**src/rtl/cic_offset_ctrl_pkg.sv**
```systemverilog
// rtl/cic_offset_ctrl_pkg.sv - shared constants, FSM encodings and FIFO entry layout for the CIC offset ROM controller
package cic_offset_ctrl_pkg;

    localparam int DEF_DW         = 16;
    localparam int DEF_CHAN_W     = 8;
    localparam int ROM_ADDR_W     = DEF_CHAN_W + 1;
    localparam int DEF_ROM_LAT    = 3;
    localparam int DEF_FIFO_DEPTH = 8;

    localparam logic [0:0] FRAME_START = 1'b0;
    localparam logic [0:0] IN_FRAME    = 1'b1;

    // Offset sits in the LSB so the ROM bit concatenates directly onto the sideband.
    typedef struct packed {
        logic                  last;
        logic [DEF_CHAN_W-1:0] chan;
        logic [DEF_DW-1:0]     data;
        logic                  offset;
    } fifo_entry_t;

endpackage

```
**src/rtl/cic_offset_sync_fifo.sv**
```systemverilog
// rtl/cic_offset_sync_fifo.sv - first-word-fall-through sync FIFO with occupancy count
module cic_offset_sync_fifo #(
    parameter int WIDTH = 26,
    parameter int DEPTH = 8
) (
    input  logic                       clk,
    input  logic                       rst_n,
    input  logic                       wr_en,
    input  logic [WIDTH-1:0]           wr_data,
    input  logic                       rd_en,
    output logic [WIDTH-1:0]           rd_data,
    output logic                       rd_valid,
    output logic [$clog2(DEPTH):0]     count
);

    localparam int AW = $clog2(DEPTH);

    logic [WIDTH-1:0] mem [DEPTH];
    logic [AW-1:0]    wr_ptr;
    logic [AW-1:0]    rd_ptr;
    logic             do_rd;

    assign rd_valid = (count != '0);
    assign rd_data  = mem[rd_ptr];
    assign do_rd    = rd_en && rd_valid;

    always_ff @(posedge clk or negedge rst_n) begin
        if (!rst_n) begin
            for (int i = 0; i < DEPTH; i++) begin
                mem[i] <= '0;
            end
            wr_ptr <= '0;
            rd_ptr <= '0;
            count  <= '0;
        end else begin
            if (wr_en) begin
                mem[wr_ptr] <= wr_data;
                wr_ptr      <= wr_ptr + 1'b1;
            end
            if (do_rd) begin
                rd_ptr <= rd_ptr + 1'b1;
            end
            case ({wr_en, do_rd})
                2'b10:   count <= count + 1'b1;
                2'b01:   count <= count - 1'b1;
                default: count <= count;
            endcase
        end
    end

endmodule

```
**src/rtl/cic_offset_rom_ctrl.sv**
```systemverilog
// rtl/cic_offset_rom_ctrl.sv - sequences per-channel offset ROM lookups and re-aligns the offset bit with each sample
module cic_offset_rom_ctrl
    import cic_offset_ctrl_pkg::*;
#(
    parameter int DW         = DEF_DW,
    parameter int CHAN_W     = DEF_CHAN_W,
    parameter int ROM_LAT    = DEF_ROM_LAT,
    parameter int FIFO_DEPTH = DEF_FIFO_DEPTH
) (
    input  logic              clk,
    input  logic              rst_n,
    input  logic              s_valid,
    output logic              s_ready,
    input  logic [CHAN_W-1:0] s_chan,
    input  logic [DW-1:0]     s_data,
    input  logic              s_last,
    input  logic              bank_req,
    input  logic              bank_upd,
    output logic [CHAN_W:0]   rom_addr,
    input  logic              rom_doa,
    output logic              m_valid,
    input  logic              m_ready,
    output logic [DW-1:0]     m_data,
    output logic [CHAN_W-1:0] m_chan,
    output logic              m_offset,
    output logic              m_last,
    output logic              active_bank,
    output logic              bank_pending
);

    localparam int SBW = DW + CHAN_W + 1;
    localparam int EW  = SBW + 1;
    localparam int CW  = $clog2(FIFO_DEPTH) + 1;

    logic             rdy_en;
    logic             accept;
    logic [0:0]       state;
    logic             pending_val;
    logic             apply;
    logic [ROM_LAT:0] pv;
    logic [SBW-1:0]   psb [ROM_LAT+1];
    logic [CW-1:0]    fifo_count;
    logic [CW-1:0]    in_flight;
    logic [CW-1:0]    credits;
    logic [EW-1:0]    fifo_rd;

    // Credits are derived from what is actually held, so they cannot drift from the pipe and FIFO.
    always_comb begin
        in_flight = '0;
        for (int i = 0; i <= ROM_LAT; i++) begin
            in_flight = in_flight + {{(CW-1){1'b0}}, pv[i]};
        end
    end

    assign credits = CW'(FIFO_DEPTH) - in_flight - fifo_count;
    assign s_ready = rdy_en && (credits != '0);
    assign accept  = s_valid && s_ready;
    assign apply   = bank_pending &&
                     (((state == FRAME_START) && !accept) || (accept && s_last));

    always_ff @(posedge clk or negedge rst_n) begin
        if (!rst_n) begin
            rdy_en   <= 1'b0;
            rom_addr <= '0;
            pv       <= '0;
            for (int i = 0; i <= ROM_LAT; i++) begin
                psb[i] <= '0;
            end
        end else begin
            rdy_en <= 1'b1;
            if (accept) begin
                rom_addr <= {active_bank, s_chan};
            end
            // Stage 0 lines up with rom_addr; the last stage lines up with rom_doa.
            pv     <= {pv[ROM_LAT-1:0], accept};
            psb[0] <= {s_last, s_chan, s_data};
            for (int i = 1; i <= ROM_LAT; i++) begin
                psb[i] <= psb[i-1];
            end
        end
    end

    always_ff @(posedge clk or negedge rst_n) begin
        if (!rst_n) begin
            state        <= FRAME_START;
            active_bank  <= 1'b0;
            pending_val  <= 1'b0;
            bank_pending <= 1'b0;
        end else begin
            if (accept) begin
                state <= s_last ? FRAME_START : IN_FRAME;
            end
            if (apply) begin
                active_bank  <= pending_val;
                bank_pending <= 1'b0;
            end
            // A fresh request wins over the clear, so it stays pending for the next boundary.
            if (bank_upd) begin
                pending_val  <= bank_req;
                bank_pending <= 1'b1;
            end
        end
    end

    cic_offset_sync_fifo #(
        .WIDTH (EW),
        .DEPTH (FIFO_DEPTH)
    ) u_fifo (
        .clk      (clk),
        .rst_n    (rst_n),
        .wr_en    (pv[ROM_LAT]),
        .wr_data  ({psb[ROM_LAT], rom_doa}),
        .rd_en    (m_ready),
        .rd_data  (fifo_rd),
        .rd_valid (m_valid),
        .count    (fifo_count)
    );

    assign {m_last, m_chan, m_data, m_offset} = fifo_rd;

endmodule

```
**config.mk**
```make
export PLATFORM = asap7
export DESIGN_NAME = cic_offset_rom_ctrl
export DESIGN_NICKNAME = d
export VERILOG_FILES = /design/src/rtl/cic_offset_ctrl_pkg.sv /design/src/rtl/cic_offset_sync_fifo.sv /design/src/rtl/cic_offset_rom_ctrl.sv
export SDC_FILE = /design/constraint.sdc
export NUM_CORES = 1
export LEC_CHECK = 0
export ABC_CLOCK_PERIOD_IN_PS = 370
export BUFFER_PORTS_ARGS = -buffer_cell BUFx3_ASAP7_75t_R
export CAP_MARGIN = 5
export CORE_ASPECT_RATIO = 1.1
export CORE_UTILIZATION = 50
export CORNER = BC
export DETAILED_ROUTE_END_ITERATION = 10
export PLACE_DENSITY = 0.78
export SLEW_MARGIN = 10
export SYNTH_ARGS = -nofsm -noshare
export SYNTH_HDL_FRONTEND = slang
export SYNTH_SLANG_ARGS = --single-unit
```
**constraint.sdc**
```tcl
# times in ps, capacitances in fF
create_clock -name clk -period 370 [get_ports clk]
set_input_delay 37 -clock clk [delete_from_list [all_inputs] [get_ports clk]]
set_output_delay 37 -clock clk [all_outputs]
set_load 5 [all_outputs]
```
-- After elaboration in Yosys (flattened, before gate mapping)
Cells that the tools add are included.
Widths: inputs -> output; s select.
- bits in registers: 336
- input port bits: 32
- output and inout port bits: 39
- logic and storage cells: 62
- add/sub/neg operators: 9
- $lt $le $gt $ge: 3
- equal/unequal tests: 2
- multiplexer cells: 10
- bitwise operators: 3
- reduce and logical (&&, ||, !) cells: 13
- operators by type and width (kind ; number):
    $bwmux 208 ; 1
    $bmux 26 s3 ; 1
    $demux 26 s3 ; 1
    $mux 26 ; 3
    $ge 4x4->1 const B ; 2
    $not 3->4 ; 2
    $pmux 4 s2 ; 1
    $reduce_bool 4->1 ; 2
    $logic_and 1x1->1 ; 7
    $add 3x1->3 const B ; 2
    $add 3x1->4 ; 1
    $add 4x1->4 const B ; 1
    $lt 4x1->1 const B ; 1
    $reduce_bool 2->1 ; 2
    $sub 4x1->4 const B ; 1
    $sub 4x4->4 ; 1
    $sub 4x4->4 const A ; 1
    $add 2x1->3 ; 1
    $mux 1 ; 3
    $add 1x1->2 ; 1
    $eq 2x1->1 const B ; 1
    $eq 2x2->1 const B ; 1
    $logic_not 1->1 ; 1
    $logic_or 1x1->1 ; 1
    $not 1->1 ; 1

-- Logic depth before layout (Yosys ltp)
Gate-level depths: netlist of the first run.
- depth after elaboration: 14
- gate-level depth with buffers: 10
- mapped depth without buffers: 9

-- By module
From an unflattened synthesis of the first run, not the netlist that was laid out.
- cell total of the unflattened synthesis: 1432
- area, all modules: 220.391 um^2
- by module, submodules not included (module ; times used ; cells an instance ; area an instance (um^2) ; seq. area each (um^2)):
    cic_offset_sync_fifo ; 1 ; 1146 ; 165.133 ; 82.639
    cic_offset_rom_ctrl ; 1 ; 286 ; 55.258 ; 44.731

-- Worst setup path after synthesis of the first run
No wires, ideal clock.
- kind: reg-to-reg
- start point: reg u_fifo.count[0]
- end point: reg rom_addr[8]
- library setup time: 14.7 ps
- arrival time: 297.2 ps
- required time: 355.3 ps
- slack: 58.1 ps
- stages on the path, launching flop included: 11
- buffers on the path: 1
- clock period less this slack: 311.9 ps
- path through: DFFASRHQNx1 INVx1 FAx1 NAND2x1 FAx1 INVx1 AND4x2 OA21x2 BUFx6f OR3x1 OA21x2
- cells in the longest elaborated chain, start to end: 4
- RTL lines (element ; RTL line ; RTL):
    start, declared ; cic_offset_sync_fifo.sv:13 ; output logic [$clog2(DEPTH):0] count
    start signal, assigned ; cic_offset_sync_fifo.sv:44 ; 2'b10: count <= count + 1'b1;
    start signal, assigned ; cic_offset_sync_fifo.sv:45 ; 2'b01: count <= count - 1'b1;
    start signal, assigned ; cic_offset_sync_fifo.sv:46 ; default: count <= count;
    $sub 4x4->4 ; cic_offset_rom_ctrl.sv:55 ; assign credits = CW'(FIFO_DEPTH) - in_flight - fifo_count;
    $reduce_bool 4->1 ; cic_offset_rom_ctrl.sv:56 ; assign s_ready = rdy_en && (credits != '0);
    $logic_and 1x1->1 ; cic_offset_rom_ctrl.sv:56 ;
    $logic_and 1x1->1 ; cic_offset_rom_ctrl.sv:57 ; assign accept = s_valid && s_ready;
    end signal, assigned ; cic_offset_rom_ctrl.sv:72 ; rom_addr <= {active_bank, s_chan};
    end, declared ; cic_offset_rom_ctrl.sv:19 ; output logic [CHAN_W:0] rom_addr,
Every way passes these cells.
A chain may end at the register's enable or synchronous reset.

-- Final worst setup path of the first run
- start point: reg u_fifo.count[0]
- end point: out s_ready
- cells in the longest elaborated chain, start to end: 3
- RTL lines (element ; RTL line ; RTL):
    $sub 4x4->4 ; cic_offset_rom_ctrl.sv:55 ;
    $reduce_bool 4->1 ; cic_offset_rom_ctrl.sv:56 ;
    $logic_and 1x1->1 ; cic_offset_rom_ctrl.sv:56 ;
    end, declared ; cic_offset_rom_ctrl.sv:13 ; output logic s_ready,
Every way passes these cells.

==> run summary, run 1 <==
Peak VDD IR -> 7.46 mV
Hold path depth -> 4
Final wirelength -> 4230 µm
Starting Density -> 50.4%
Setup_tns -> 0 ps
CTS buffer count -> 18
Final-report hold violation count -> 0
WL M2 -> 1470 µm
Critical-path cell list -> INVx1, FAx1, BUFx3, NAND2x1, FAx1, OR3x1, NOR2x1, OAI21x1, AND2x2, BUFx3
Count of cell types in the netlist -> 31
Crit path buffers/inverters -> 3
Most frequent cells in the layout -> 337 x TIEHIx1, 336 x DFFASRHQNx1, 185 x INVx1
Via Count -> 14.3k
RSZ-0062 raised after global routing -> false
Final Non-Filler Cells -> 2053
Total track usage -> 9.65%
Final min period -> 354 ps
Clock transition at the registers of the reported paths -> 14 ps
Slowest stage delay, CP -> 44 ps
Drt drc -> 0
Die Span X -> 22.2 µm
Final Skew -> 6.76 ps
Worst Hold Class -> in2reg
Worst reg2reg path depth -> 10
Mapped cell area -> 225 µm²
Final Wtd Congestion -> 0.560
DP HPWL -> 2630 µm
Primary FF master, synth -> DFFASRHQNx1
M3 routed WL -> 2240 µm
Number of global-route vias before repair -> 13.1k
WL/cell -> 2.06 µm
Max frequency -> 2.83 GHz
CP max stage cell -> DFFASRHQNx1
Setup-failing EPs final -> 0
Critical hold path startpoint -> s_data[14]
Area share of the leading cell type in the synthesized netlist -> 56.7%
CP delay by family, top -> adder cells
Core box area -> 446 µm²
Max Cap Viol -> 0
M4 Wirelength -> 444 µm
Synth-to-layout area growth -> 15.9%
Reg2reg setup slack -> 72 ps
Hold Path End -> psb[89]$_DFF_PN0_
Register area share after synthesis -> 56.7%
First-pass GRT wire length -> 6780 µm
Largest net degree at the start of global routing -> 143
Fillers -> 2176
CP startpoint kind -> flip-flop
Worst slew margin -> 30.4%
CTS tree -> built
Worst Tran Pin Value -> 223 ps
Commonest non-fill, non-tap cell in the layout -> TIEHIx1
Share of cells above drive strength 1 -> 30.4%
Post-Syn Instances -> 1436
Worst-path fanout max -> 3
Top cells by area, synth -> DFFASRHQNx1 57%, AOI21x1 7.5%, NAND2x1 5.5%, AND2x2 5.1%, OA21x2 4.3%
Antenna viol nets, final -> 0
Placed cell count -> 1917
Worst-Skew Late Latency -> 67 ps
IO Count -> 71
PwrDens -> 24100 nW/µm²
Seq cells post-synth -> 336
Die area -> 538 µm²
CTS Root Cell -> BUFx8
Height of the die -> 24.2 µm
Total gr overflow -> 0
CTS H-tree depth -> 1
Worst Setup End Kind -> output pin
Max Slew Vio Count -> 0
Static Leak -> 121 nW
Reg-to-Reg End -> active_bank$_DFFE_PN0P_
Maximum clock insertion buffer count -> 3
Drt first pass iters -> 4
Outcome -> complete, no violations
Syn_area_per_cell -> 0.157 µm²
Largest area contributor in the netlist -> DFFASRHQNx1
Post-CTS sizing -> 0
Diodes inserted -> 0
RR Startpoint -> u_fifo.count[0]$_DFFE_PN0P_
Drt first-iter violations -> 380
Synth async-reset ratio -> 100%
WS Path Type -> reg2out
# port buffers -> 70
Final Cycle Share -> 95.7%
Nets@finish -> 1913
Avg Vias per Cell -> 6.96
Ys Warns -> 1
Site Rows -> 82
Post-layout util -> 58.4%
Worst EP required -> 333 ps
Clk sinks -> 336
Worst path arrival time -> 317 ps
## worst max path at each step
| stage | start | to | slack, ps | depth (start not counted) |
|---|---|---|---|---|
| CTS | u_fifo.count[0]$_DFFE_PN0P_ | s_ready | 14 | 10 |
| finish | u_fifo.count[0]$_DFFE_PN0P_ | s_ready | 16 | 10 |
| detailed placement | u_fifo.count[0]$_DFFE_PN0P_ | active_bank$_DFFE_PN0P_ | 33 | 9 |
| global route | u_fifo.count[0]$_DFFE_PN0P_ | s_ready | 4 | 10 |
| floorplan | u_fifo.count[0]$_DFFE_PN0P_ | rom_addr[8]$_DFFE_PN0P_ | 58 | 10 |
| global placement | u_fifo.count[0]$_DFFE_PN0P_ | active_bank$_DFFE_PN0P_ | 36 | 9 |
## power breakdown
part | switching [W] | internal [W] | total, W
clock | 0.000487 | 0.000529 | 0.00102
sequential | 0.000393 | 0.00206 | 0.00245
combinational | 0.00142 | 0.00138 | 0.00280
## synth_stat cells, types with 27 or more instances
cell type,number
AND2x2,130
OR3x1,44
AOI21x1,144
NAND2x1,141
AO21x1,40
INVx1,185
OA21x2,94
DFFASRHQNx1,336
OA211x2,80
OR2x2,27
OAI21x1,28
BUFx2,92
AND3x1,34
## cell type report
| class | count | area (µm²) | area share (%) |
|---|---|---|---|
| Multi-Input combinational cell | 800 | 80.5 | 30.9 |
| Tie cell | 337 | 14.7 | 5.66 |
| Clock inverter | 7 | 1.11 | 0.426 |
| Tap cell | 164 | 4.78 | 1.84 |
| Sequential cell | 336 | 127 | 48.9 |
| Clock buffer | 25 | 6.78 | 2.60 |
| Timing Repair Buffer | 198 | 17.0 | 6.52 |
| Inverter | 186 | 8.15 | 3.13 |
## metrics by stage
stage / area, µm² / hold WS, ps / worst slack, ps / total power [W]
5_1_grt: 260 / 0.0608 / 3.93 / 0.00646
3_3_place_gp: 245 / 30.9 / 36.4 / 0.00520
6_report: 260 / 3.18 / 16.0 / 0.00626
2_1_floorplan: 239 / 20.1 / 58.1 / 0.00476
4_1_cts: 259 / 0.0263 / 14.1 / 0.00627
3_5_place_dp: 245 / 31.1 / 32.9 / 0.00524
## kinds of logic after synthesis
logic type	Yosys count	synth area share, %
fa+ha+maj	4	0.363
other cells	1	0.0195
xor+xnor	11	0.804
flops	336	56.7
buf+inv	299	7.49
compound gates	388	19.1
simple gates	397	15.5
## layer usage
| layer | vias up | GRT usage [%] | share of wire (%) |
|---|---|---|---|
| M2 | 8229 | 23.1 | 35 |
| M4 | 83 | 1.64 | 10 |
| M5 | 0 | 1.54 | 1.9 |
| M6 | 0 | 0 | 0 |
| M3 | 870 | 20.9 | 53 |
| M7 | - | 0 | 0 |
| M1 | 5113 | - | - |
## registers in the layout (all words and copies together), names as in the netlist, 3 cells and up
| signal | count |
|---|---|
| u_fifo.rd_ptr | 3 |
| psb | 100 |
| u_fifo.mem | 208 |
| u_fifo.count | 4 |
| u_fifo.wr_ptr | 3 |
| rom_addr | 9 |
| pv | 4 |
## what timing repair did
item	in CTS	in global routing
hold endpoints to repair	70	20
endpoints found under the setup margin	1	0
setup buffers	3	0
hold buffers	93	7
## tightest hold or removal path, stage by stage
cell   delay [ps]
BUFx2          11
BUFx2          12
BUFx3          11
BUFx2          12
No activity file was read; power rests on OpenSTA's default activity.
==> run 2: changes to the inputs <==
--- a/config.mk
+++ b/config.mk
@@ -12,7 +12,7 @@
 export CORE_UTILIZATION = 50
 export CORNER = BC
 export DETAILED_ROUTE_END_ITERATION = 10
-export PLACE_DENSITY = 0.78
+export PLACE_DENSITY = 0.69
 export SLEW_MARGIN = 10
 export SYNTH_ARGS = -nofsm -noshare
 export SYNTH_HDL_FRONTEND = slang
==> run 2 against run 1 <==
Via count down 1.0%; combinational power hardly changed; clock-buffer cell count down 1; utilization shrank 0.28 points; critical path depth is 5 lower; clock power about the same; clock skew up 2.3 ps; power shrank 0.39%; sequential power barely moved; critical path type unchanged; critical endpoint is now m_data[8]; largest power group unchanged.
==> run summary, run 2 (synthesis gave the netlist of run 1 again) <==
Outcome -> complete, no violations
Top reg by flops -> u_fifo.mem
CTS Root Cell -> BUFx8
CP startpoint kind -> flip-flop
CP max stage cell -> OA211x2
Design area -> 259 µm² (-0.48%)
Max Cap Viol -> 0 (unchanged)
Final Skew -> 9.05 ps (+2.29 ps)
Clk sinks -> 336 (unchanged)
Share of cells above drive strength 1 -> 30.5% (+0.13 points)
Final wirelength -> 4360 µm (+3.0%)
Final WS setup -> 2.19 ps (-13.8 ps)
Final-report hold violation count -> 0 (unchanged)
First-pass GRT wire length -> 6880 µm (+1.4%)
IO Count -> 71 (unchanged)
Peak VDD IR -> 10.7 mV (+44%)
Worst path arrival time -> 331 ps (+14 ps)
CTS H-tree depth -> 1 (unchanged)
Post-layout util -> 58.1% (-0.28 points)
Die Span X -> 22.2 µm (unchanged)
CTS tree -> built
CTS buffer count -> 18 (unchanged)
Commonest non-fill, non-tap cell in the layout -> TIEHIx1
CP delay by family, top -> compound AO/OA/AOI/OAI gates
Diodes inserted -> 0 (unchanged)
Pre-CTS WS -> 31.6 ps (-1.33 ps)
Largest net degree at the start of global routing -> 116 (-19%)
Die area -> 538 µm² (unchanged)
Largest regs -> u_fifo.mem x208, psb x100, rom_addr x9
Clock transition at the registers of the reported paths -> 20 ps (+6 ps)
Synth-to-layout area growth -> 15.3%
Height of the die -> 24.2 µm (unchanged)
Drt drc -> 0 (unchanged)
Fillers -> 2326 (+6.9%)
Setup_tns -> 0 ps (unchanged)
Nets@finish -> 1915 (+0.10%)
Slowest stage delay, CP -> 68 ps (+24 ps)
Number of global-route vias before repair -> 13.1k (-0.23%)
Worst EP required -> 333 ps (about the same)
Final Wtd Congestion -> 0.538 (-3.9%)
WL/cell -> 2.12 µm (+2.9%)
Static Leak -> 120 nW (-0.90%)
DP HPWL -> 2590 µm (-1.5%)
Setup-failing EPs final -> 0 (unchanged)
Max FFs per register -> 208 (unchanged)
Final min period -> 368 ps (+13.8 ps)
Worst-Skew Late Latency -> 70 ps (+3 ps)
Final Cycle Share -> 99.4% (+3.7 points)
Drt first pass iters -> 4 (unchanged)
Worst Setup End Kind -> output pin
PwrDens -> 24100 nW/µm² (about the same)
Worst Hold Class -> in2reg
Reg2reg setup slack -> 66 ps (-6 ps)
# port buffers -> 70 (unchanged)
Critical-path cell list -> BUFx6f, OA211x2, OR3x1, OA21x2, BUFx3
Worst-path fanout max -> 83 (+80)
Crit path buffers/inverters -> 2 (-1)
Total gr overflow -> 0 (unchanged)
Avg Vias per Cell -> 6.89 (-1.1%)
Worst Tran Pin Value -> 256 ps (+33.4 ps)
Most frequent cells in the layout -> 337 x TIEHIx1, 336 x DFFASRHQNx1, 184 x INVx1
Placement Cell Area -> 244 µm² (-0.11%)
Via Count -> 14.1k (-1.0%)
Maximum clock insertion buffer count -> 3 (unchanged)
Site Rows -> 82 (unchanged)
Drt first-iter violations -> 454 (+19%)
Starting Density -> 50.4% (unchanged)
Antenna viol nets, final -> 0 (unchanged)
Worst slew margin -> 20.0% (-10 points)
Total track usage -> 9.88% (+0.23 points)
Max frequency -> 2.72 GHz (-3.8%)
WS Path Type -> reg2out
Core box area -> 446 µm² (unchanged)
Max Slew Vio Count -> 0 (unchanged)
-- run 2: repair_timing --
item                                   in CTS  in global routing
resized for setup                           1                  0
setup endpoints to repair                   1                  1
cloned                                      0                  0
hold buffers                              101                  0
pin swaps                                   3                  2
endpoints found under the hold margin      62                  0
setup buffers                               1                  3
-- run 2: cell type report --
| class | instances | area [µm²] | share of cell area, % |
|---|---|---|---|
| multi-input combinational | 800 | 80.5 | 31.1 |
| timing repair buffer | 200 | 16.4 | 6.34 |
| tie | 337 | 14.7 | 5.69 |
| tap | 164 | 4.78 | 1.85 |
| clock buffer | 24 | 6.44 | 2.49 |
| sequential | 336 | 127 | 49.2 |
| clock inverter | 8 | 0.714 | 0.276 |
| inverter | 186 | 8.16 | 3.15 |
-- run 2: final timing paths --
kind	endpoint	start	cells past startpoint
max	m_data[8]	u_fifo.rd_ptr[0]$_DFFE_PN0P_	5
min	psb[93]$_DFF_PN0_	s_chan[2]	4
max reg2reg	active_bank$_DFFE_PN0P_	u_fifo.count[0]$_DFFE_PN0P_	9
min reg2reg	psb[12]$_DFF_PN0_	psb[37]$_DFF_PN0_	1
max in group asynchronous	psb[98]$_DFF_PN0_	rst_n	4
min in group asynchronous	psb[12]$_DFF_PN0_	rst_n	4
-- run 2: stage by stage --
stage	power, W	hold slack [ps]	std cells
floorplan	0.00476	20.1	1772
global placement	0.00521	30.9	1918
detailed placement	0.00524	31.1	1918
CTS	0.00624	0.295	2052
global route	0.00644	0.635	2055
finish	0.00624	2.23	2055
-- run 2: worst register-to-register path: stages, from the launching register on --
cell         delay, ps
DFFASRHQNx1         50
INVx2               15
FAx1                45
NAND2x1             20
FAx1                42
INVx1               11
AND4x2              29
OA21x2              33
NOR2x2              27
OA211x2             29
-- run 2: report_power, final --
part	switching, W	internal [W]	total [W]
logic	0.00141	0.00139	0.00280
registers	0.000396	0.00206	0.00245
clock network	0.000487	0.000501	0.000988
-- run 2: metal layers --
metal / share of wire [%] / vias up / global-route usage (%) / wire length, µm
M6: 0 / 0 / 0 / 0
M2: 37 / 8190 / 24.7 / 1620
M5: 1.3 / 0 / 1.17 / 56
M4: 11 / 53 / 1.94 / 468
M1: - / 5117 / - / -
M7: 0 / - / 0 / 0
M3: 51 / 789 / 20.6 / 2210
